This run uses the IHP SG13G2 PDK with a modified .lib file. The gates' delay, capacitance and power values were changed, so the results differ from those of the original IHP SG13G2. The other PDK files (.lef, .gds, wire RC) are unchanged.

## config.mk

```make
export PLATFORM = ihp-sg13g2
export DESIGN_NAME = mseq_nco_transmitter
export DESIGN_NICKNAME = d
export VERILOG_FILES = /design/src/rtl/mseq_pkg.sv /design/src/rtl/mseq_lfsr.sv /design/src/rtl/mseq_nco_transmitter.sv
export SDC_FILE = /design/constraint.sdc
export NUM_CORES = 1
export LEC_CHECK = 0
export BUFFER_PORTS_ARGS = -buffer_cell sg13g2_buf_2
export CORE_UTILIZATION = 55
export CTS_BUF_LIST = sg13g2_buf_8
export DETAILED_ROUTE_END_ITERATION = 8
export GPL_ROUTABILITY_DRIVEN = 0
export LIB_FILES = /design/modified/sg13g2_stdcell_typ_1p20V_25C.lib
export PLACE_DENSITY = 0.75
export SLEW_MARGIN = 20
export SYNTH_ARGS = -nofsm -noshare
export SYNTH_HDL_FRONTEND = slang
export SYNTH_HIERARCHICAL = 1
export SYNTH_SLANG_ARGS = --single-unit
```

## constraint.sdc

```tcl
create_clock -name clk_2m -period 6 [get_ports clk_2m]
set_input_delay 0.9 -clock clk_2m [delete_from_list [all_inputs] [get_ports clk_2m]]
set_output_delay 0.9 -clock clk_2m [all_outputs]
set_load 0.005 [all_outputs]
```

## src/rtl/mseq_pkg.sv

```systemverilog
// rtl/mseq_pkg.sv - shared m-sequence link constants, FSM state type and rate helper
package mseq_pkg;

    localparam int                        DEF_LFSR_LEN  = 7;
    localparam logic [DEF_LFSR_LEN-1:0]   DEF_LFSR_TAPS = 7'b1100000;
    localparam logic [DEF_LFSR_LEN-1:0]   DEF_SEED      = 7'h7F;
    localparam int                        DEF_INC_W     = 32;

    // Increment per Hz of bit rate for a 2 MHz clock and a 32-bit accumulator (2^32 / 2e6).
    localparam int unsigned               HZ_TO_INC     = 2147;

    typedef enum logic [1:0] {
        IDLE = 2'd0,
        RUN  = 2'd1,
        STOP = 2'd2
    } mseq_state_t;

    function automatic logic [DEF_INC_W-1:0] rate_to_inc(input int unsigned f_bit_hz);
        logic [63:0] prod;
        prod = 64'(f_bit_hz) * 64'(HZ_TO_INC);
        return prod[DEF_INC_W-1:0];
    endfunction

endpackage

```

## src/rtl/mseq_lfsr.sv

```systemverilog
// rtl/mseq_lfsr.sv - Fibonacci LFSR with seed load, shift and lock-up recovery
module mseq_lfsr
    import mseq_pkg::*;
#(
    parameter int             LEN  = DEF_LFSR_LEN,
    parameter logic [LEN-1:0] TAPS = LEN'(DEF_LFSR_TAPS),
    parameter logic [LEN-1:0] SEED = LEN'(DEF_SEED)
) (
    input  logic clk,
    input  logic rst,
    input  logic load,
    input  logic shift,
    output logic out_bit,
    output logic at_seed
);

    logic [LEN-1:0] lfsr;
    logic           fb;

    assign fb      = ^(lfsr & TAPS);
    assign out_bit = lfsr[LEN-1];
    assign at_seed = (lfsr == SEED);

    // An all-zero register would never leave zero, so it is treated like a load.
    always_ff @(posedge clk) begin
        if (rst || load || (lfsr == '0)) begin
            lfsr <= SEED;
        end else if (shift) begin
            lfsr <= {lfsr[LEN-2:0], fb};
        end
    end

endmodule

```

## src/rtl/mseq_nco_transmitter.sv

```systemverilog
// rtl/mseq_nco_transmitter.sv - NCO-timed m-sequence transmitter; MSEQ_ERR_INJECT_EN adds single-bit error injection
module mseq_nco_transmitter
    import mseq_pkg::*;
#(
    parameter int                  LFSR_LEN  = DEF_LFSR_LEN,
    parameter logic [LFSR_LEN-1:0] LFSR_TAPS = LFSR_LEN'(DEF_LFSR_TAPS),
    parameter logic [LFSR_LEN-1:0] SEED      = LFSR_LEN'(DEF_SEED),
    parameter int                  INC_W     = DEF_INC_W
) (
    input  logic             clk_2m,
    input  logic             rst,
    input  logic             enable,
    input  logic [INC_W-1:0] rate_inc,
    input  logic             rate_load,
    input  logic             err_inject,
    output logic             m_seq_out,
    output logic             bit_clk,
    output logic             bit_strobe,
    output logic             frame_start,
    output logic             running
);

    mseq_state_t      state;
    mseq_state_t      state_next;
    logic [INC_W-1:0] phase;
    logic [INC_W-1:0] inc_act;
    logic [INC_W-1:0] inc_pend;
    logic [INC_W:0]   sum;
    logic             boundary;
    logic             emit;
    logic             out_bit;
    logic             at_seed;
    logic             flip;

    mseq_lfsr #(
        .LEN  (LFSR_LEN),
        .TAPS (LFSR_TAPS),
        .SEED (SEED)
    ) u_lfsr (
        .clk     (clk_2m),
        .rst     (rst),
        .load    (state_next == IDLE),
        .shift   (emit),
        .out_bit (out_bit),
        .at_seed (at_seed)
    );

    // A new bit is emitted on the IDLE->RUN edge and on every RUN boundary; a STOP boundary ends the burst.
    always_comb begin
        sum        = {1'b0, phase} + {1'b0, inc_act};
        boundary   = (state != IDLE) && sum[INC_W];
        state_next = state;
        emit       = 1'b0;
        case (state)
            IDLE: begin
                if (enable) begin
                    state_next = RUN;
                    emit       = 1'b1;
                end
            end
            RUN: begin
                emit = boundary;
                if (!enable) state_next = STOP;
            end
            STOP: begin
                if (boundary)    state_next = IDLE;
                else if (enable) state_next = RUN;
            end
            default: state_next = IDLE;
        endcase
    end

`ifdef MSEQ_ERR_INJECT_EN
    logic err_flag;

    always_ff @(posedge clk_2m) begin
        if (rst || state == IDLE || state_next == IDLE) begin
            err_flag <= 1'b0;
        end else if (emit) begin
            err_flag <= ~err_flag & err_inject;
        end else if (err_inject) begin
            err_flag <= 1'b1;
        end
    end

    assign flip = err_flag;
`else
    logic unused_err_inject;

    assign unused_err_inject = err_inject;
    assign flip              = 1'b0;
`endif

    always_ff @(posedge clk_2m) begin
        if (rst) begin
            state       <= IDLE;
            phase       <= '0;
            inc_act     <= '0;
            inc_pend    <= '0;
            m_seq_out   <= 1'b0;
            bit_clk     <= 1'b0;
            bit_strobe  <= 1'b0;
            frame_start <= 1'b0;
            running     <= 1'b0;
        end else begin
            state <= state_next;
            if (rate_load) inc_pend <= rate_inc;
            // Rate only changes between bits; a load landing on the boundary itself applies to the next bit.
            if (state == IDLE || boundary) inc_act <= rate_load ? rate_inc : inc_pend;
            phase       <= (state == IDLE || state_next == IDLE) ? '0 : sum[INC_W-1:0];
            bit_clk     <= (state_next == IDLE) ? 1'b0 : phase[INC_W-1];
            bit_strobe  <= emit;
            frame_start <= emit & at_seed;
            if (state_next == IDLE) begin
                m_seq_out <= 1'b0;
            end else if (emit) begin
                m_seq_out <= out_bit ^ flip;
            end
            running <= (state_next != IDLE);
        end
    end

endmodule

```

## ihp-sg13g2_excerpts/config.mk

```make
# From ihp-sg13g2/config.mk (excerpt)
# The design's config.mk overrides what is set with ?=.
export DONT_USE_CELLS += \
sg13g2_lgcp_1 \
sg13g2_sighold \
sg13g2_slgcp_1 \
sg13g2_dfrbp_2
export CORE_MARGIN ?= 17.5
export PLACE_DENSITY ?= 0.65
export MIN_ROUTING_LAYER    ?= Metal2
export MAX_ROUTING_LAYER    ?= Metal5
```

## ihp-sg13g2_excerpts/tech.lef

```lef
# From ihp-sg13g2/lef/sg13g2_tech.lef (excerpt)
LAYER Metal1
  TYPE ROUTING ;
  DIRECTION HORIZONTAL ;
  PITCH 0.42 ;
  WIDTH 0.16 ;
END Metal1
LAYER Metal2
  TYPE ROUTING ;
  DIRECTION VERTICAL ;
  PITCH 0.48 ;
  WIDTH 0.20 ;
END Metal2
LAYER Metal3
  TYPE ROUTING ;
  DIRECTION HORIZONTAL ;
  PITCH 0.42 ;
  WIDTH 0.20 ;
END Metal3
LAYER Metal4
  TYPE ROUTING ;
  DIRECTION VERTICAL ;
  PITCH 0.48 ;
  WIDTH 0.20 ;
END Metal4
LAYER Metal5
  TYPE ROUTING ;
  DIRECTION HORIZONTAL ;
  PITCH 0.42 ;
  WIDTH 0.20 ;
END Metal5
# From ihp-sg13g2/lef/sg13g2_stdcell.lef (excerpt)
SITE CoreSite
  CLASS CORE ;
  SIZE 0.48 BY 3.78 ;
END CoreSite
```

## ihp-sg13g2_excerpts/setRC.tcl

```tcl
# From ihp-sg13g2/setRC.tcl (excerpt)
# Resistance in kohm and capacitance in pF, per um of wire. Final timing uses extracted values instead.
set_layer_rc -layer Metal2 -resistance 2.53519E-03 -capacitance 1.69121E-04
set_layer_rc -layer Metal3 -resistance 1.54329E-03 -capacitance 1.82832E-04
set_layer_rc -layer Metal4 -resistance 6.31424E-04 -capacitance 1.66454E-04
set_layer_rc -layer Metal5 -resistance 6.84051E-04 -capacitance 8.57431E-05
set_wire_rc -signal -resistance 2.07259E-03 -capacitance 1.73072E-04
set_wire_rc -clock -resistance 2.48603E-03 -capacitance 1.44812E-04
```

## ihp-sg13g2_excerpts/modified/cells.lib

```liberty
/* modified .lib (not the original values) */
/* An excerpt, not the whole library; the values are the modified ones that the flow read. Cells:
   for some kinds of gate, the type with the most instances after synthesis of run 1. It also covers
   part of the worst setup path after layout of run 1. Some of that path's arcs have their delay
   table, with only the index points near the path's slews and loads. Of an arc's conditions, only
   those that set its delay on the path are kept. Further tables are examples, with their first few
   index points only. Other cells, attributes and tables are omitted. */
/* /design/modified/sg13g2_stdcell_typ_1p20V_25C.lib (modified) */
library (sg13g2_stdcell_typ_1p20V_25C) {
  delay_model : table_lookup;
  capacitive_load_unit (1,pf);
  leakage_power_unit : "1pW";
  time_unit : "1ns";
  voltage_unit : "1V";
  nom_voltage : 1.2;
  power_lut_template (POWER_7x7ds1) {
    variable_1 : input_transition_time;
    variable_2 : total_output_net_capacitance;
  }
  lu_table_template (TIMING_DELAY_7x7ds1) {
    variable_1 : input_net_transition;
    variable_2 : total_output_net_capacitance;
  }
  power_lut_template (passive_POWER_7x1ds1) {
    variable_1 : input_transition_time;
  }
  cell (sg13g2_a21oi_1) {
    area : 9.072;
    cell_leakage_power : 162.557;
    pin (Y) {
      direction : "output";
      function : "!((A1*A2)+B1)";
      max_capacitance : 0.3;
    }
    pin (A1) {
      direction : "input";
      capacitance : 0.00268239;
    }
    pin (A2) {
      direction : "input";
      capacitance : 0.00271405;
    }
    pin (B1) {
      direction : "input";
      capacitance : 0.00256168;
    }
  }
  cell (sg13g2_a22oi_1) {
    area : 10.8486;
    pin (Y) {
      direction : "output";
      function : "!((A1*A2)+(B1*B2))";
      max_capacitance : 0.3;
      timing () {
        related_pin : "A1";
        timing_sense : negative_unate;
        timing_type : combinational;
        when : "(A2 * B1)";
        cell_rise (TIMING_DELAY_7x7ds1) {
          index_1 ("0.0186, 0.0966, 0.174, 0.3294");
          index_2 ("0.001, 0.0234");
          values ( \
            "0.0378527, 0.129885", \
            "0.0574196, 0.153199", \
            "0.0690554, 0.172605", \
            "0.083699, 0.206679" \
          );
        }
      }
    }
    pin (A1) {
      direction : "input";
      capacitance : 0.00276221;
    }
    pin (A2) {
      direction : "input";
      capacitance : 0.00275516;
    }
    pin (B1) {
      direction : "input";
      capacitance : 0.0027037;
    }
    pin (B2) {
      direction : "input";
      capacitance : 0.0026837;
    }
  }
  cell (sg13g2_and2_1) {
    area : 9.072;
    cell_leakage_power : 276.596;
    pin (X) {
      direction : "output";
      function : "(A*B)";
      max_capacitance : 0.3;
      timing () {
        related_pin : "A";
        timing_sense : positive_unate;
        timing_type : combinational;
        cell_rise (TIMING_DELAY_7x7ds1) {
          index_1 ("0.0186, 0.0966");
          index_2 ("0.039, 0.0648");
          values ( \
            "0.198451, 0.27796", \
            "0.235178, 0.31486" \
          );
        }
      }
    }
    pin (A) {
      direction : "input";
      capacitance : 0.00221203;
    }
    pin (B) {
      direction : "input";
      capacitance : 0.00220642;
    }
  }
  cell (sg13g2_buf_1) {
    area : 7.2576;
    pin (X) {
      direction : "output";
      function : "A";
      max_capacitance : 0.3;
      timing () {
        related_pin : "A";
        timing_sense : positive_unate;
        timing_type : combinational;
        cell_rise (TIMING_DELAY_7x7ds1) {
          index_1 ("0.174, 0.3294");
          index_2 ("0.0234, 0.039, 0.0648, 0.108");
          values ( \
            "0.181026, 0.227204, 0.303456, 0.430839", \
            "0.214866, 0.260957, 0.336865, 0.464099" \
          );
        }
      }
    }
    pin (A) {
      direction : "input";
      capacitance : 0.00176544;
    }
  }
  cell (sg13g2_buf_4) {
    area : 14.5152;
    cell_leakage_power : 560.008;
    pin (X) {
      direction : "output";
      function : "A";
      max_capacitance : 1.2;
    }
    pin (A) {
      direction : "input";
      capacitance : 0.00288768;
    }
  }
  cell (sg13g2_dfrbpq_1) {
    area : 48.9888;
    cell_leakage_power : 1235.45;
    pin (Q) {
      direction : "output";
      function : "IQ";
      max_capacitance : 0.3;
      timing () {
        related_pin : "CLK";
        timing_sense : non_unate;
        timing_type : rising_edge;
        cell_rise (TIMING_DELAY_7x7ds1) {
          index_1 ("0.0186, 0.0966");
          index_2 ("0.001, 0.0234, 0.039");
          values ( \
            "0.204769, 0.290238, 0.346982", \
            "0.253987, 0.34021, 0.397106" \
          );
        }
      }
    }
    pin (CLK) {
      direction : "input";
      capacitance : 0.00315744;
      internal_power () {
        rise_power (passive_POWER_7x1ds1) {
          index_1 ("0.0186, 0.0966");
          values ( \
            "0.00883744, 0.0085284" \
          );
        }
      }
    }
    pin (D) {
      direction : "input";
      capacitance : 0.00161837;
    }
    pin (RESET_B) {
      direction : "input";
      capacitance : 0.00579879;
    }
    ff (IQ,IQN) {
      clear : "RESET_B'";
      clocked_on : "CLK";
      next_state : "D";
    }
  }
  cell (sg13g2_inv_1) {
    area : 5.4432;
    cell_leakage_power : 102.065;
    pin (Y) {
      direction : "output";
      function : "!(A)";
      max_capacitance : 0.3;
      timing () {
        related_pin : "A";
        timing_sense : negative_unate;
        timing_type : combinational;
        cell_rise (TIMING_DELAY_7x7ds1) {
          index_1 ("0.0186, 0.0966, 0.174");
          index_2 ("0.001, 0.0234, 0.039");
          values ( \
            "0.024472, 0.101027, 0.152483", \
            "0.0474017, 0.151581, 0.205087", \
            "0.0588566, 0.191626, 0.251372" \
          );
        }
      }
    }
    pin (A) {
      direction : "input";
      capacitance : 0.00275275;
    }
  }
  cell (sg13g2_mux2_1) {
    area : 18.144;
    cell_leakage_power : 411.386;
    pin (X) {
      direction : "output";
      function : "(!S*A0)+(S*A1)";
      max_capacitance : 0.3;
      timing () {
        related_pin : "S";
        timing_sense : negative_unate;
        timing_type : combinational;
        when : "(A0 * !A1)";
        cell_fall (TIMING_DELAY_7x7ds1) {
          index_1 ("0.174, 0.3294");
          index_2 ("0.001, 0.0234, 0.039");
          values ( \
            "0.173939, 0.233238, 0.265996", \
            "0.201404, 0.260787, 0.293455" \
          );
        }
      }
      internal_power () {
        related_pin : "S";
        rise_power (POWER_7x7ds1) {
          index_1 ("0.0186, 0.0966");
          index_2 ("0.001, 0.0234, 0.039");
          values ( \
            "0.00862293, 0.0089845, 0.00901063", \
            "0.00853616, 0.00887939, 0.00893487" \
          );
        }
      }
    }
    pin (A0) {
      direction : "input";
      capacitance : 0.00305861;
    }
    pin (A1) {
      direction : "input";
      capacitance : 0.00317307;
    }
    pin (S) {
      direction : "input";
      capacitance : 0.00555534;
    }
  }
  cell (sg13g2_nand2_1) {
    area : 7.2576;
    cell_leakage_power : 216.113;
    pin (Y) {
      direction : "output";
      function : "!(A*B)";
      max_capacitance : 0.3;
    }
    pin (A) {
      direction : "input";
      capacitance : 0.00294365;
    }
    pin (B) {
      direction : "input";
      capacitance : 0.00303768;
    }
  }
  cell (sg13g2_nand4_1) {
    area : 10.8864;
    pin (Y) {
      direction : "output";
      function : "!(A*B*C*D)";
      max_capacitance : 0.3;
      timing () {
        related_pin : "D";
        timing_sense : negative_unate;
        timing_type : combinational;
        cell_rise (TIMING_DELAY_7x7ds1) {
          index_1 ("0.174, 0.3294, 0.6408");
          index_2 ("0.001, 0.0234, 0.039");
          values ( \
            "0.102441, 0.211075, 0.267818", \
            "0.134163, 0.279032, 0.348404", \
            "0.175966, 0.379034, 0.471661" \
          );
        }
      }
    }
    pin (A) {
      direction : "input";
      capacitance : 0.00292845;
    }
    pin (B) {
      direction : "input";
      capacitance : 0.00307055;
    }
    pin (C) {
      direction : "input";
      capacitance : 0.00308965;
    }
    pin (D) {
      direction : "input";
      capacitance : 0.00305933;
    }
  }
  cell (sg13g2_nor2_1) {
    area : 7.2576;
    cell_leakage_power : 115.264;
    pin (Y) {
      direction : "output";
      function : "!(A+B)";
      max_capacitance : 0.3;
    }
    pin (A) {
      direction : "input";
      capacitance : 0.0031319;
    }
    pin (B) {
      direction : "input";
      capacitance : 0.00300663;
    }
  }
  cell (sg13g2_nor3_1) {
    area : 9.072;
    pin (Y) {
      direction : "output";
      function : "!(A+B+C)";
      max_capacitance : 0.3;
      timing () {
        related_pin : "B";
        timing_sense : negative_unate;
        timing_type : combinational;
        cell_rise (TIMING_DELAY_7x7ds1) {
          index_1 ("0.174, 0.3294, 0.6408");
          index_2 ("0.001, 0.0234");
          values ( \
            "0.147274, 0.425924", \
            "0.174808, 0.491546", \
            "0.211299, 0.602417" \
          );
        }
      }
    }
    pin (A) {
      direction : "input";
      capacitance : 0.00310131;
    }
    pin (B) {
      direction : "input";
      capacitance : 0.00311293;
    }
    pin (C) {
      direction : "input";
      capacitance : 0.00298572;
    }
  }
  cell (sg13g2_o21ai_1) {
    area : 9.072;
    cell_leakage_power : 262.145;
    pin (Y) {
      direction : "output";
      function : "!((A1+A2)*B1)";
      max_capacitance : 0.3;
      timing () {
        related_pin : "B1";
        timing_sense : negative_unate;
        timing_type : combinational;
        when : "(!A1 * A2)";
        cell_fall (TIMING_DELAY_7x7ds1) {
          index_1 ("0.0966, 0.174");
          index_2 ("0.0234, 0.039, 0.0648");
          values ( \
            "0.151713, 0.211725, 0.309532", \
            "0.182765, 0.246849, 0.346315" \
          );
        }
      }
    }
    pin (A1) {
      direction : "input";
      capacitance : 0.00313554;
    }
    pin (A2) {
      direction : "input";
      capacitance : 0.00310676;
    }
    pin (B1) {
      direction : "input";
      capacitance : 0.00298496;
    }
  }
  cell (sg13g2_or2_1) {
    area : 9.072;
    cell_leakage_power : 164.3;
    pin (X) {
      direction : "output";
      function : "(A+B)";
      max_capacitance : 0.3;
      timing () {
        related_pin : "A";
        timing_sense : positive_unate;
        timing_type : combinational;
        cell_rise (TIMING_DELAY_7x7ds1) {
          index_1 ("0.0186, 0.0966, 0.174");
          index_2 ("0.001, 0.0234, 0.039");
          values ( \
            "0.0563667, 0.122341, 0.165774", \
            "0.0935304, 0.160028, 0.203514", \
            "0.117497, 0.184864, 0.228309" \
          );
        }
      }
    }
    pin (A) {
      direction : "input";
      capacitance : 0.001975;
    }
    pin (B) {
      direction : "input";
      capacitance : 0.0018377;
    }
  }
  cell (sg13g2_tiehi) {
    area : 7.2576;
    cell_leakage_power : 132.391;
    pin (L_HI) {
      direction : "output";
      function : "1";
    }
  }
  cell (sg13g2_xnor2_1) {
    area : 14.5152;
    cell_leakage_power : 301.889;
    pin (Y) {
      direction : "output";
      function : "!(A^B)";
      max_capacitance : 0.3;
      internal_power () {
        related_pin : "B";
        rise_power (POWER_7x7ds1) {
          index_1 ("0.0186, 0.0966, 0.174");
          index_2 ("0.001, 0.0234");
          values ( \
            "0.00684101, 0.00681258", \
            "0.00655102, 0.0066866", \
            "0.00655582, 0.00669859" \
          );
        }
      }
    }
    pin (A) {
      direction : "input";
      capacitance : 0.00556557;
    }
    pin (B) {
      direction : "input";
      capacitance : 0.00503743;
    }
  }
  cell (sg13g2_xor2_1) {
    area : 14.5152;
    pin (X) {
      direction : "output";
      function : "(A^B)";
      max_capacitance : 0.3;
      timing () {
        related_pin : "A";
        timing_sense : non_unate;
        timing_type : combinational;
        cell_fall (TIMING_DELAY_7x7ds1) {
          index_1 ("0.0966, 0.174, 0.3294");
          index_2 ("0.0234, 0.039, 0.0648");
          values ( \
            "0.201052, 0.274595, 0.395007", \
            "0.237883, 0.314429, 0.436183", \
            "0.298685, 0.384091, 0.513687" \
          );
        }
      }
    }
    pin (A) {
      direction : "input";
      capacitance : 0.00568782;
    }
    pin (B) {
      direction : "input";
      capacitance : 0.00508425;
    }
  }
}
```

The following results are with the modified .lib, not the original.
---- Use of the excerpt's cells after synthesis of run 1 ----
cells by type
  cell                           count  area of all instances (um2)
  dfrbpq_1                       110    5388.8
  nand2_1                        68     493.5
  nor2_1                         59     428.2
  a21oi_1                        58     526.2
  o21ai_1                        42     381.0
  xnor2_1                        41     595.1
  mux2_1                         33     598.8
  buf_4                          26     377.4
  inv_1                          24     130.6
  buf_1                          16     116.1
  xor2_1                         15     217.7
  and2_1                         15     136.1
  or2_1                          12     108.9
  nor3_1                         10     90.7
  a22oi_1                        4      43.4
  nand4_1                        3      32.7
  tiehi                          2      14.5
  types not in the excerpt (20)  154    1839.8
  total                          692    11519.5

---- Cell delays on the worst setup path of the routed design of run 1 ----
Extracted parasitics: loads include the wires, and delays are computed at the effective capacitance, not at the whole load.
launch
  kind .................................... register -> register
  launch clock arrival .................... 0.2291 ns
arcs
  cell      arc       transitions   input wire delay (ns)  slew at the input (ns)  load (pF)  cell delay (ns)  output arrival (ns)
  dfrbpq_1  CLK to Q  rise to rise  0.0000                 0.0342                  0.0182     0.2802           0.5093
  xor2_1    A to X    rise to fall  0.0002                 0.1068                  0.0253     0.2147           0.7242
  nand4_1   D to Y    fall to rise  0.0002                 0.1841                  0.0041     0.1200           0.8444
  nand3_1   C to Y    rise to fall  0.0000                 0.0843                  0.0184     0.2189           1.0633
  nor3_1    B to Y    fall to rise  0.0004                 0.2008                  0.0046     0.1978           1.2615
  o21ai_1   B1 to Y   rise to fall  0.0000                 0.1526                  0.0280     0.1920           1.4536
  a22oi_1   A1 to Y   fall to rise  0.0008                 0.1671                  0.0204     0.1569           1.6113
  a21o_2    B1 to X   rise to rise  0.0003                 0.1436                  0.0156     0.0918           1.7033
  nand3_1   A to Y    rise to fall  0.0001                 0.0336                  0.0189     0.1866           1.8899
  nand2_2   A to Y    fall to rise  0.0004                 0.2093                  0.0130     0.0970           1.9873
  and2_1    A to X    rise to rise  0.0001                 0.0779                  0.0418     0.2346           2.2220
  buf_1     A to X    rise to rise  0.0001                 0.1954                  0.0702     0.3225           2.5446
  buf_1     A to X    rise to rise  0.0029                 0.3069                  0.0574     0.3094           2.8569
  mux2_1    S to X    rise to fall  0.0012                 0.2528                  0.0057     0.2003           3.0584
end of the path
  arrival ................................. 3.0584 ns
  data required time ...................... 6.0762 ns
  setup slack ............................. 3.0178 ns

The following results are with the modified .lib, not the original.
==> reports/summary.log, run 1 <==
INFO  status         outcome=complete, but fails checks
INFO  status         failing_checks=fanout limit
INFO  clocking       postCtsHoldBufs=0
INFO  clocking       root_buffer=sg13g2_buf_8
INFO  grt            grt.metal2_usage=0.204
INFO  grt            antenna_violations_before_repair=0
INFO  power          power-per-cell-area=111nW/um^2
INFO  setup_path     worst_setup_slack_for_register_to_register_paths=3.02ns
INFO  job            cap_viol_max_count=0
INFO  clocking       cts_tree=done
INFO  setup_path     worst-setup-path-type=register to register
INFO  sta            tightestPinTransition=0.307ns
INFO  sta            min_period=2.98ns
INFO  setup_path     cp_max_fo=8
INFO  cells_and_area final_net_count=871
INFO  routing        ant_nets=0
INFO  sta            finalSetupViolations=0
INFO  routing        drc_errors=0
INFO  synthesis      synth_cells=692
INFO  sta            drv_fanout=1
INFO  routing        dr.first_iter.drc_count=218
INFO  power          power.switching=253uW
INFO  setup_path     path_cells=xor2_1 -> nand4_1 -> nand3_1 -> nor3_1 -> o21ai_1 -> a22oi_1 -> a21o_2 -> nand3_1 -> nand2_2 -> and2_1 -> buf_1 -> buf_1 -> mux2_1
INFO  sta            finalClockSkew=0.00892ns
INFO  synthesis      synth_area_leaders=sg13g2_dfrbpq_1, sg13g2_mux2_1, sg13g2_xnor2_1
INFO  setup_path     crit_path_start_kind=register
INFO  clocking       clkTransAtPathRegs=0.04ns
INFO  power          power_switching_share=0.184
INFO  setup_path     crit_path_top_delay_cell=sg13g2_buf_1
INFO  synthesis      syn_avg_cell_area=16.6um^2
INFO  floorplan      tapcell_count=0
INFO  routing        vias_per_cell=5.57
INFO  floorplan      die_h=180um
INFO  placed_design  buffer_ports.inserted=40
INFO  grt            groute.layer.metal3.usage=0.0977
INFO  grt            gr-max-usage-layer=Metal2
INFO  sta            timing.final.ws_setup=3.02ns
INFO  placed_design  dp_cells=815
INFO  setup_path     arrival=3.06ns
INFO  synthesis      netlist-cell-type-count=37
INFO  clocking       htree_num_levels=4
INFO  clocking       cts_post_setup_buffers_inserted=0
INFO  floorplan      die_area=32,300um^2
INFO  setup_path     critPathCaptureType=register
INFO  grt            grtUsagemetal4=0
INFO  sta            fin_tns_setup=0ns
INFO  setup_path     depth_of_the_worst_register_to_register_path=13
INFO  synthesis      postSynthRegisterBits=110
INFO  power          comb_power_share=0.086
INFO  floorplan      floorplan.io_pins=42
INFO  clocking       cts.sinks=110
INFO  setup_path     reg2reg_to=inc_act[21]
INFO  sta            rsz0062_at_grt=no
INFO  power          power.sequential.fraction=0.609
INFO  routing        drt_first_pass_iters=4
INFO  synthesis      number_of_warnings_printed_during_yosys_synthesis=4
INFO  power          peak_supply_drop=0.00175V
INFO  setup_path     crit_required=6.08ns
INFO  floorplan      die_x=180um
INFO  synthesis      synth-main-ff-cell=sg13g2_dfrbpq_1
INFO  grt            total_track_usage=0.0724
INFO  clocking       clock_latency_on_the_worst_skew_pair=0.23ns
INFO  power          clock_power_share=0.304
INFO  worst_hold_path timing.hold.worst_path_depth=2
INFO  grt            grt_start_max_net_pins=17
INFO  sta            relative_slew_margins=0.878
INFO  synthesis      synth.top_cell.area_share=0.468
INFO  floorplan      fp-row-count=37
INFO  sta            drv_slew=0
INFO  grt            global_route_wire_length_before_repair=27,800um
INFO  sta            final_hold_viol_count=0
INFO  clocking       max-clock-path-buffers=2
INFO  synthesis      netlist_area=11,500um^2
INFO  setup_path     timing.critical_path.max_delay_family=simple AND/OR/NAND/NOR gates
INFO  clocking       cts.repair.resized=0
INFO  setup_path     startpoint_of_the_worst_slack_reg_to_reg_timing_path=inc_act[15]
INFO  synthesis      synth_most_common_cell=sg13g2_dfrbpq_1
INFO  setup_path     path_buf_inv=2
INFO  grt            overflow=0
INFO  worst_hold_path worst_hold_startpoint=inc_pend[23]
INFO  routing        avgRoutedWirePerCell=20.1um
INFO  cells_and_area layoutNonFillerInstCount=834
INFO  synthesis      yosysSeqAreaShare=0.468
INFO  synthesis      synth_area_leader_cell=sg13g2_dfrbpq_1
INFO  worst_hold_path hold_path.class=register to register
INFO  cells_and_area final_antenna_diode_count=0
INFO  placed_design  detailed_place_hpwl=13,000um
INFO  cells_and_area fill_cells=1,052
INFO  setup_path     largest_incremental_delay_on_the_critical_path=0.32ns
INFO  power          total_power=1.38mW
INFO  synthesis      top_cells_by_count_synth=sg13g2_dfrbpq_1, sg13g2_nand2_1, sg13g2_nor2_1
INFO  grt            grt_pass1_vias=4,645
INFO  cells_and_area drive_gt1_frac=0.0803
INFO  floorplan      core_area=20,100um^2
INFO  cells_and_area layout-area-overhead-vs-synth=8.17%
INFO  sta            hold-worst-slack=0.361ns
INFO  power          internal_power=1.12mW
INFO  placed_design  worst_slack_placed=3.04ns
INFO  power          static-leakage-power=1180nW
INFO  routing        route.final.wire_length=16,700um
INFO  floorplan      floorplan.initialDensity=0.572
INFO  worst_hold_path timing.hold.worst_endpoint=inc_pend[23]
INFO  sta            fmax=0.335GHz
INFO  sta            fin_crit_sh=0.497
INFO  clocking       cts_buffers=17
INFO  routing        dr_total_vias=4,644
worst reg2reg max path, delay by kind of cell (launching register included):
| family | cells | stage delay [ns] |
|---|---|---|
| buffers and inverters | 2 | 0.63 |
| flip-flops | 1 | 0.28 |
| multiplexers | 1 | 0.20 |
| AND/OR/NAND/NOR | 6 | 1.06 |
| XOR/XNOR | 1 | 0.21 |
| AO/OA/AOI/OAI | 3 | 0.44 |
sequential cells by signal (all words and copies together), names as in the netlist:
name	cells
bit_strobe	1
state	2
inc_act	32
bit_clk	1
inc_pend	32
running	1
u_lfsr/lfsr	7
phase	32
frame_start	1
m_seq_out	1
layer usage:
metal | part of all wire | wire, um
Metal2 | 0.61 | 10200
Metal3 | 0.36 | 6010
Metal4 | 0.030 | 509
Metal5 | 0 | 0
stage by stage:
stage | cell area (um^2) | utilization
2_1_floorplan | 12300 | -
3_3_place_gp | 12000 | 0.598
3_5_place_dp | 12000 | 0.598
4_1_cts | 12500 | 0.619
5_1_grt | 12500 | 0.619
6_report | 12500 | 0.619
layout make-up:
cell class | instances | area [um^2] | area share
clock buffer | 17 | 401 | 0.0322
timing repair buffer | 71 | 588 | 0.0472
inverter | 24 | 131 | 0.0105
clock inverter | 2 | 10.9 | 0.000874
multi-input combinational | 500 | 5140 | 0.413
tie | 110 | 798 | 0.0641
sequential | 110 | 5390 | 0.432
worst max path at each step:
stage                      from             end  cells after the start
finish              inc_act[15]     inc_act[21]                     13
global placement    inc_act[15]     inc_act[17]                     13
floorplan           inc_act[15]  u_lfsr/lfsr[4]                     15
detailed placement  inc_act[15]     inc_act[19]                     13
CTS                 inc_act[15]     inc_act[19]                     13
global route        inc_act[15]     inc_act[21]                     13
power by group through the flow:
stage | logic, mW | registers [mW] | clock network (mW)
global placement | 0.113 | 0.846 | 0
detailed placement | 0.117 | 0.848 | 0
global route | 0.133 | 0.842 | 0.456
finish | 0.119 | 0.840 | 0.419
floorplan | 0.120 | 0.837 | 0
CTS | 0.119 | 0.840 | 0.430
placed cells by master (no fill, tap or decap), types with 4 or more instances in the layout:
| cell | count |
|---|---|
| sg13g2_a21o_1 | 13 |
| sg13g2_and2_1 | 15 |
| sg13g2_xnor2_1 | 41 |
| sg13g2_buf_2 | 40 |
| sg13g2_nand3_1 | 15 |
| sg13g2_tiehi | 110 |
| sg13g2_nand2b_1 | 44 |
| sg13g2_a22oi_1 | 4 |
| sg13g2_or2_1 | 12 |
| sg13g2_inv_1 | 26 |
| sg13g2_a221oi_1 | 13 |
| sg13g2_xor2_1 | 15 |
| sg13g2_nor2b_1 | 37 |
| sg13g2_nor2_1 | 59 |
| sg13g2_buf_1 | 31 |
| sg13g2_buf_8 | 17 |
| sg13g2_o21ai_1 | 42 |
| sg13g2_nand2_1 | 68 |
| sg13g2_mux2_1 | 33 |
| sg13g2_nor3_1 | 10 |
| sg13g2_a21oi_1 | 58 |
| sg13g2_dfrbpq_1 | 110 |
cells by family (layout without fill, tap and decap cells):
family	count (synthesis)	after routing	synth area share
buffers and inverters	80	114	0.0844
DFF	110	110	0.468
xor gates and xnor gates	56	56	0.0706
other	2	110	0.00126
muxes	34	34	0.0537
and+or+nand+nor	278	278	0.206
AOI/OAI and AO/OA	132	132	0.116
Note: power is estimated with default switching activity, not from simulation.
==> inputs of run 2 (changes only) <==
--- a/config.mk
+++ b/config.mk
@@ -11,7 +11,7 @@
 export DETAILED_ROUTE_END_ITERATION = 8
 export GPL_ROUTABILITY_DRIVEN = 0
 export LIB_FILES = /design/modified/sg13g2_stdcell_typ_1p20V_25C.lib
-export PLACE_DENSITY = 0.75
+export PLACE_DENSITY = 0.78
 export SLEW_MARGIN = 20
 export SYNTH_ARGS = -nofsm -noshare
 export SYNTH_HDL_FRONTEND = slang
==> constraint.sdc (replaced) <==
create_clock -name clk_2m -period 2.7 [get_ports clk_2m]
set_input_delay 0.405 -clock clk_2m [delete_from_list [all_inputs] [get_ports clk_2m]]
set_output_delay 0.405 -clock clk_2m [all_outputs]
set_load 0.005 [all_outputs]
The following results are with the modified .lib, not the original.
==> reports/summary.log, run 2 (synthesis results as in run 1) <==
INFO  grt            global_route_wire_length_before_repair=27,900um [was 27,800 um]
INFO  cells_and_area top_regs=inc_act: 32 flops, inc_pend: 32 flops, phase: 32 flops [unchanged]
INFO  clocking       cts_tree=done [unchanged]
INFO  routing        drc_errors=0 [unchanged]
INFO  floorplan      core_area=20,100um^2 [unchanged]
INFO  grt            antenna_violations_before_repair=0 [unchanged]
INFO  setup_path     crit_path_start_kind=register [unchanged]
INFO  power          total_power=3.06mW [was 1.38 mW]
INFO  sta            rsz0062_at_grt=no [unchanged]
INFO  sta            drv_fanout=1 [unchanged]
INFO  routing        routedLengthmetal2=10,200um [about the same]
INFO  clocking       cts.sinks=110 [unchanged]
INFO  routing        avgRoutedWirePerCell=20.1um [about the same]
INFO  setup_path     critPathCaptureType=register [unchanged]
INFO  status         outcome=complete, but fails checks [unchanged]
INFO  floorplan      die_area=32,300um^2 [unchanged]
INFO  cells_and_area drive_gt1_frac=0.0878 [was 0.0803]
INFO  routing        vias_per_cell=5.60 [was 5.57]
INFO  grt            grt_start_max_net_pins=17 [unchanged]
INFO  grt            grt_pass1_vias=4,635 [was 4,645]
INFO  cells_and_area final_net_count=880 [was 871]
INFO  sta            min_period=2.48ns [was 2.98 ns]
INFO  floorplan      die_h=180um [unchanged]
INFO  routing        route.final.wire_length=17,000um [was 16,700 um]
INFO  cells_and_area final_antenna_diode_count=0 [unchanged]
INFO  setup_path     crit_path_top_delay_cell=sg13g2_dfrbpq_1 [was sg13g2_buf_1]
INFO  cells_and_area layout-area-overhead-vs-synth=8.85% [was 8.17%]
INFO  clocking       max-clock-path-buffers=2 [unchanged]
INFO  routing        dr.first_iter.drc_count=405 [was 218]
INFO  placed_design  detailed_place_hpwl=13,300um [was 13,000 um]
INFO  cells_and_area final_core_util=0.623 [was 0.619]
INFO  floorplan      die_x=180um [unchanged]
INFO  routing        routed-wl-metal3=6090um [was 6010 um]
INFO  routing        highest_layer=Metal4 [unchanged]
INFO  sta            fmax=0.403GHz [was 0.335 GHz]
INFO  cells_and_area most-common-layout-cells=sg13g2_dfrbpq_1, sg13g2_tiehi, sg13g2_nand2_1 [unchanged]
INFO  routing        detailroute.wirelength.metal4=684um [was 509 um]
INFO  floorplan      floorplan.io_pins=42 [unchanged]
INFO  grt            total_track_usage=0.0736 [was 0.0724]
INFO  setup_path     path_common_cell=sg13g2_o21ai_1
INFO  sta            relative_slew_margins=0.896 [was 0.878]
INFO  sta            finalSetupViolations=0 [unchanged]
INFO  clocking       clkTransAtPathRegs=0.04ns [about the same]
INFO  placed_design  worst_slack_placed=0.104ns [was 3.04 ns]
INFO  setup_path     largest_incremental_delay_on_the_critical_path=0.31ns [was 0.32 ns]
INFO  floorplan      floorplan.initialDensity=0.572 [unchanged]
INFO  status         failing_checks=fanout limit [unchanged]
INFO  clocking       root_buffer=sg13g2_buf_8 [unchanged]
INFO  sta            fin_crit_sh=0.919 [was 0.497]
INFO  routing        ant_nets=0 [unchanged]
INFO  power          static-leakage-power=1170nW [was 1180 nW]
INFO  routing        dr_total_vias=4,719 [was 4,644]
INFO  setup_path     cp_max_fo=8 [unchanged]
INFO  worst_hold_path hold_path.class=register to register [unchanged]
INFO  sta            hold-worst-slack=0.363ns [was 0.361 ns]
INFO  clocking       postCtsHoldBufs=0 [unchanged]
INFO  floorplan      fp-row-count=37 [unchanged]
INFO  setup_path     crit_required=2.76ns [was 6.08 ns]
INFO  power          power-per-cell-area=244nW/um^2 [was 111 nW/um^2]
INFO  sta            timing.final.ws_setup=0.220ns [was 3.02 ns]
INFO  setup_path     timing.critical_path.max_delay_family=compound AO/OA/AOI/OAI gates [was simple AND/OR/NAND/NOR gates]
INFO  floorplan      tapcell_count=0 [unchanged]
INFO  grt            overflow=0 [unchanged]
INFO  clocking       cts_buffers=17 [unchanged]
INFO  setup_path     path_buf_inv=1 [was 2]
INFO  sta            fin_tns_setup=0ns [unchanged]
INFO  power          peak_supply_drop=0.00639V [was 0.00175 V]
INFO  setup_path     arrival=2.54ns [was 3.06 ns]
INFO  routing        drt_first_pass_iters=4 [unchanged]
INFO  setup_path     worst-setup-path-type=register to register [unchanged]
INFO  sta            final_hold_viol_count=0 [unchanged]
INFO  sta            finalClockSkew=0.00412ns [was 0.00892 ns]
INFO  sta            drv_slew=0 [unchanged]
INFO  clocking       clock_latency_on_the_worst_skew_pair=0.23ns [about the same]
INFO  setup_path     path_cells=xor2_1 -> nand4_1 -> nor3_2 -> o21ai_1 -> o21ai_1 -> a22oi_1 -> a21o_2 -> nand3_1 -> nand3_1 -> a21oi_1 -> buf_2 -> nand2b_1 -> o21ai_1 -> nand2_1 [was xor2_1 -> nand4_1 -> nand3_1 -> nor3_1 -> o21ai_1 -> a22oi_1 -> a21o_2 -> nand3_1 -> nand2_2 -> and2_1 -> buf_1 -> buf_1 -> mux2_1]
INFO  placed_design  buffer_ports.inserted=40 [unchanged]
INFO  clocking       htree_num_levels=4 [unchanged]
INFO  job            cap_viol_max_count=0 [unchanged]
INFO  sta            tightestPinTransition=0.262ns [was 0.307 ns]
## run 2: changes by cell type in the layout (fill, tap and decap cells not counted)
cell / before / now
sg13g2_and2_1: 15 / 14
sg13g2_and2_2: 1 / 2
sg13g2_buf_1: 31 / 34
sg13g2_buf_2: 40 / 46
## run 2: timing repair
item,4_1_cts,5_1_grt
gates resized for setup,0,4
setup buffers,0,6
setup endpoints to repair,0,49
## run 2: layout make-up
cell class,count,area [um^2]
fillers,1050,7600
flip-flops and latches,110,5390
multi-input cells,500,5150
clock buffers,17,401
repair buffers,80,664
tie cells,110,798
clock inverters,2,10.9
inverters,24,131
## run 2: worst reg2reg max path: stages, from the launching register on
cell and delay, ns:
sg13g2_dfrbpq_1 0.31, sg13g2_xor2_1 0.24, sg13g2_nand4_1 0.20, sg13g2_nor3_2 0.13, sg13g2_o21ai_1 0.14, sg13g2_o21ai_1 0.26, sg13g2_a22oi_1 0.17, sg13g2_a21o_2 0.13
sg13g2_nand3_1 0.09, sg13g2_nand3_1 0.14, sg13g2_a21oi_1 0.13, sg13g2_buf_2 0.16, sg13g2_nand2b_1 0.08, sg13g2_o21ai_1 0.04, sg13g2_nand2_1 0.10
## run 2: per-stage QoR
step                instances  area [um^2]
detailed placement        818        12100
CTS                       837        12500
global placement          818        12100
global route              843        12500
finish                    843        12500
floorplan                 800        12300
## run 2: worst paths after layout
check,from,to,slack (ns),cells past startpoint
setup / recovery,inc_act[14],u_lfsr/lfsr[3],0.22,14
hold / removal,inc_pend[17],inc_pend[17],0.36,2
setup reg to reg,inc_act[14],u_lfsr/lfsr[3],0.22,14
hold reg to reg,inc_pend[17],inc_pend[17],0.36,2
## run 2: report_power, final
part / total [mW] / internal [mW] / switching, mW
sequential: 1.87 / 1.83 / 0.0404
combinational: 0.272 / 0.132 / 0.139
clock: 0.924 / 0.545 / 0.378
## run 2: routing by layer
layer / up-vias / track usage
Metal3: 125 / 0.0978
Metal1: 2562 / -
Metal4: 0 / 0.00280
Metal5: - / 0
Metal2: 2032 / 0.206
==> inputs of run 3 (changes only) <==
--- a/config.mk
+++ b/config.mk
@@ -11,7 +11,7 @@
 export DETAILED_ROUTE_END_ITERATION = 8
 export GPL_ROUTABILITY_DRIVEN = 0
 export LIB_FILES = /design/modified/sg13g2_stdcell_typ_1p20V_25C.lib
-export PLACE_DENSITY = 0.78
+export PLACE_DENSITY = 0.75
 export SLEW_MARGIN = 20
 export SYNTH_ARGS = -nofsm -noshare
 export SYNTH_HDL_FRONTEND = slang
==> constraint.sdc (replaced) <==
create_clock -name clk_2m -period 2.5 [get_ports clk_2m]
set_input_delay 0.375 -clock clk_2m [delete_from_list [all_inputs] [get_ports clk_2m]]
set_output_delay 0.375 -clock clk_2m [all_outputs]
set_load 0.005 [all_outputs]
The following results are with the modified .lib, not the original.
==> reports/summary.log, run 3 (synthesis results as in run 1) <==
INFO  status         outcome=complete, but fails checks [unchanged]
INFO  status         failing_checks=fanout limit [unchanged]
INFO  routing        route.final.wire_length=16,600um [was 17,000 um]
INFO  sta            tightestPinTransition=0.258ns [was 0.262 ns]
INFO  cells_and_area most-common-layout-cells=sg13g2_tiehi, sg13g2_dfrbpq_1, sg13g2_nand2_1 [was sg13g2_dfrbpq_1, sg13g2_tiehi, sg13g2_nand2_1]
INFO  sta            fin_crit_sh=0.930 [was 0.919]
INFO  sta            drv_fanout=1 [unchanged]
INFO  setup_path     crit_path_start_kind=register [unchanged]
INFO  clocking       max-clock-path-buffers=2 [unchanged]
INFO  routing        ant_nets=0 [unchanged]
INFO  cells_and_area layout.cell_area.non_filler=12,600um^2 [was 12,500 um^2]
INFO  placed_design  buffer_ports.inserted=40 [unchanged]
INFO  cells_and_area drive_gt1_frac=0.0908 [was 0.0878]
INFO  sta            fmax=0.430GHz [was 0.403 GHz]
INFO  routing        drc_errors=0 [unchanged]
INFO  cells_and_area layoutNonFillerInstCount=848 [was 843]
INFO  grt            grt_pass1_vias=4,730 [was 4,635]
INFO  sta            finalSetupViolations=0 [unchanged]
INFO  floorplan      die_x=180um [unchanged]
INFO  power          total_power=3.32mW [was 3.06 mW]
INFO  sta            drv_slew=0 [unchanged]
INFO  cells_and_area final_core_util=0.625 [was 0.623]
INFO  sta            relative_slew_margins=0.897 [was 0.896]
INFO  floorplan      core_area=20,100um^2 [unchanged]
INFO  clocking       htree_num_levels=4 [unchanged]
INFO  routing        avgRoutedWirePerCell=19.5um [was 20.1 um]
INFO  placed_design  detailed_place_hpwl=12,900um [was 13,300 um]
INFO  setup_path     cp_max_fo=8 [unchanged]
INFO  cells_and_area final_antenna_diode_count=0 [unchanged]
INFO  clocking       cts_buffers=17 [unchanged]
INFO  floorplan      die_area=32,300um^2 [unchanged]
INFO  setup_path     worst-setup-path-type=register to register [unchanged]
INFO  clocking       clkTransAtPathRegs=0.04ns [about the same]
INFO  sta            timing.final.ws_setup=0.174ns [was 0.220 ns]
INFO  sta            finalClockSkew=0.00385ns [was 0.00412 ns]
INFO  floorplan      floorplan.initialDensity=0.572 [unchanged]
INFO  cells_and_area top_regs=inc_act: 32 flops, inc_pend: 32 flops, phase: 32 flops [unchanged]
INFO  worst_hold_path hold_path.class=input pin to register [was register to register]
INFO  placed_design  worst_slack_placed=0.106ns [was 0.104 ns]
INFO  grt            grt_start_max_net_pins=17 [unchanged]
INFO  floorplan      floorplan.io_pins=42 [unchanged]
INFO  power          power-per-cell-area=263nW/um^2 [was 244 nW/um^2]
INFO  clocking       cts.sinks=110 [unchanged]
INFO  setup_path     crit_path_top_delay_cell=sg13g2_nor4_2 [was sg13g2_dfrbpq_1]
INFO  setup_path     path_cells=xnor2_1 -> nor4_2 -> nand2b_1 -> o21ai_1 -> o21ai_1 -> a22oi_1 -> a21o_2 -> and2_2 -> a221oi_1 -> buf_2 -> buf_1 -> nor2_1 [was xor2_1 -> nand4_1 -> nor3_2 -> o21ai_1 -> o21ai_1 -> a22oi_1 -> a21o_2 -> nand3_1 -> nand3_1 -> a21oi_1 -> buf_2 -> nand2b_1 -> o21ai_1 -> nand2_1]
INFO  placed_design  dp_cells=821 [was 818]
INFO  setup_path     path_common_cell=sg13g2_o21ai_1 [unchanged]
INFO  clocking       root_buffer=sg13g2_buf_8 [unchanged]
INFO  floorplan      tapcell_count=0 [unchanged]
INFO  grt            global_route_wire_length_before_repair=27,300um [was 27,900 um]
INFO  sta            rsz0062_at_grt=no [unchanged]
INFO  setup_path     arrival=2.40ns [was 2.54 ns]
INFO  setup_path     critPathCaptureType=register [unchanged]
INFO  clocking       postCtsHoldBufs=0 [unchanged]
INFO  routing        drt_first_pass_iters=4 [unchanged]
INFO  routing        detailroute.wirelength.metal4=485um [was 684 um]
INFO  power          static-leakage-power=1160nW [was 1170 nW]
INFO  routing        dr_total_vias=4,708 [was 4,719]
INFO  routing        vias_per_cell=5.55 [was 5.60]
INFO  floorplan      die_h=180um [unchanged]
INFO  grt            overflow=0 [unchanged]
INFO  clocking       cts_tree=done [unchanged]
INFO  cells_and_area final_net_count=885 [was 880]
INFO  cells_and_area fill_cells=1,069 [was 1,050]
INFO  cells_and_area layout-area-overhead-vs-synth=9.26% [was 8.85%]
INFO  power          peak_supply_drop=0.00308V [was 0.00639 V]
INFO  setup_path     crit_required=2.58ns [was 2.76 ns]
INFO  job            cap_viol_max_count=0 [unchanged]
INFO  routing        routedLengthmetal2=9590um [was 10,200 um]
INFO  setup_path     largest_incremental_delay_on_the_critical_path=0.30ns [was 0.31 ns]
INFO  sta            fin_tns_setup=0ns [unchanged]
INFO  clocking       clock_latency_on_the_worst_skew_pair=0.23ns [about the same]
INFO  sta            final_hold_viol_count=0 [unchanged]
INFO  sta            hold-worst-slack=0.329ns [was 0.363 ns]
INFO  cells_and_area most_common_cell_after_layout_fill_and_taps_aside=sg13g2_tiehi
INFO  grt            antenna_violations_before_repair=0 [unchanged]
INFO  floorplan      fp-row-count=37 [unchanged]
INFO  grt            total_track_usage=0.0717 [was 0.0736]
INFO  sta            min_period=2.33ns [was 2.48 ns]
INFO  routing        dr.first_iter.drc_count=264 [was 405]
INFO  placed_design  placed_cell_area=12,100um^2 [about the same]
INFO  routing        routed-wl-metal3=6440um [was 6090 um]
-- run 3: power by group --
part           internal (mW)  switching [mW]  total (mW)
clock network          0.589           0.416        1.01
logic                  0.146           0.150       0.296
registers               1.97          0.0434        2.01
-- run 3: path summary, 6_finish.rpt --
path | start | end | slack [ns] | depth (start not counted)
worst max-delay path | inc_act[10] | phase[0] | 0.17 | 12
worst min-delay path | enable | state[1] | 0.33 | 2
worst max register to register | inc_act[10] | phase[0] | 0.17 | 12
worst min register to register | inc_pend[3] | inc_pend[3] | 0.36 | 2
-- run 3: cell type report --
class                      count  area (um^2)  area share
clock inverter                 2         10.9    0.000865
timing repair buffer          85          711      0.0565
sequential                   110         5390       0.428
tie                          110          798      0.0634
multi-input combinational    500         5140       0.409
inverter                      24          131      0.0104
clock buffer                  17          401      0.0319
-- run 3: metal layers --
layer | up-vias | global-route usage | part of all wire
Metal5 | - | 0 | 0.0028
Metal4 | 4 | 0 | 0.029
Metal3 | 120 | 0.106 | 0.39
Metal1 | 2567 | - | -
Metal2 | 2017 | 0.190 | 0.58
-- run 3: worst max-delay path: cells and delay by family (launching register included) --
family	cells	cell delay [ns]
simple gates	4	0.62
compound gates	5	0.73
buf+inv	2	0.33
flops	1	0.28
xor+xnor	1	0.19
-- run 3: repair_timing --
| action | in CTS | in global routing |
|---|---|---|
| setup buffers | 0 | 8 |
| endpoints found under the setup margin | 0 | 58 |
| gates resized for setup | 0 | 3 |
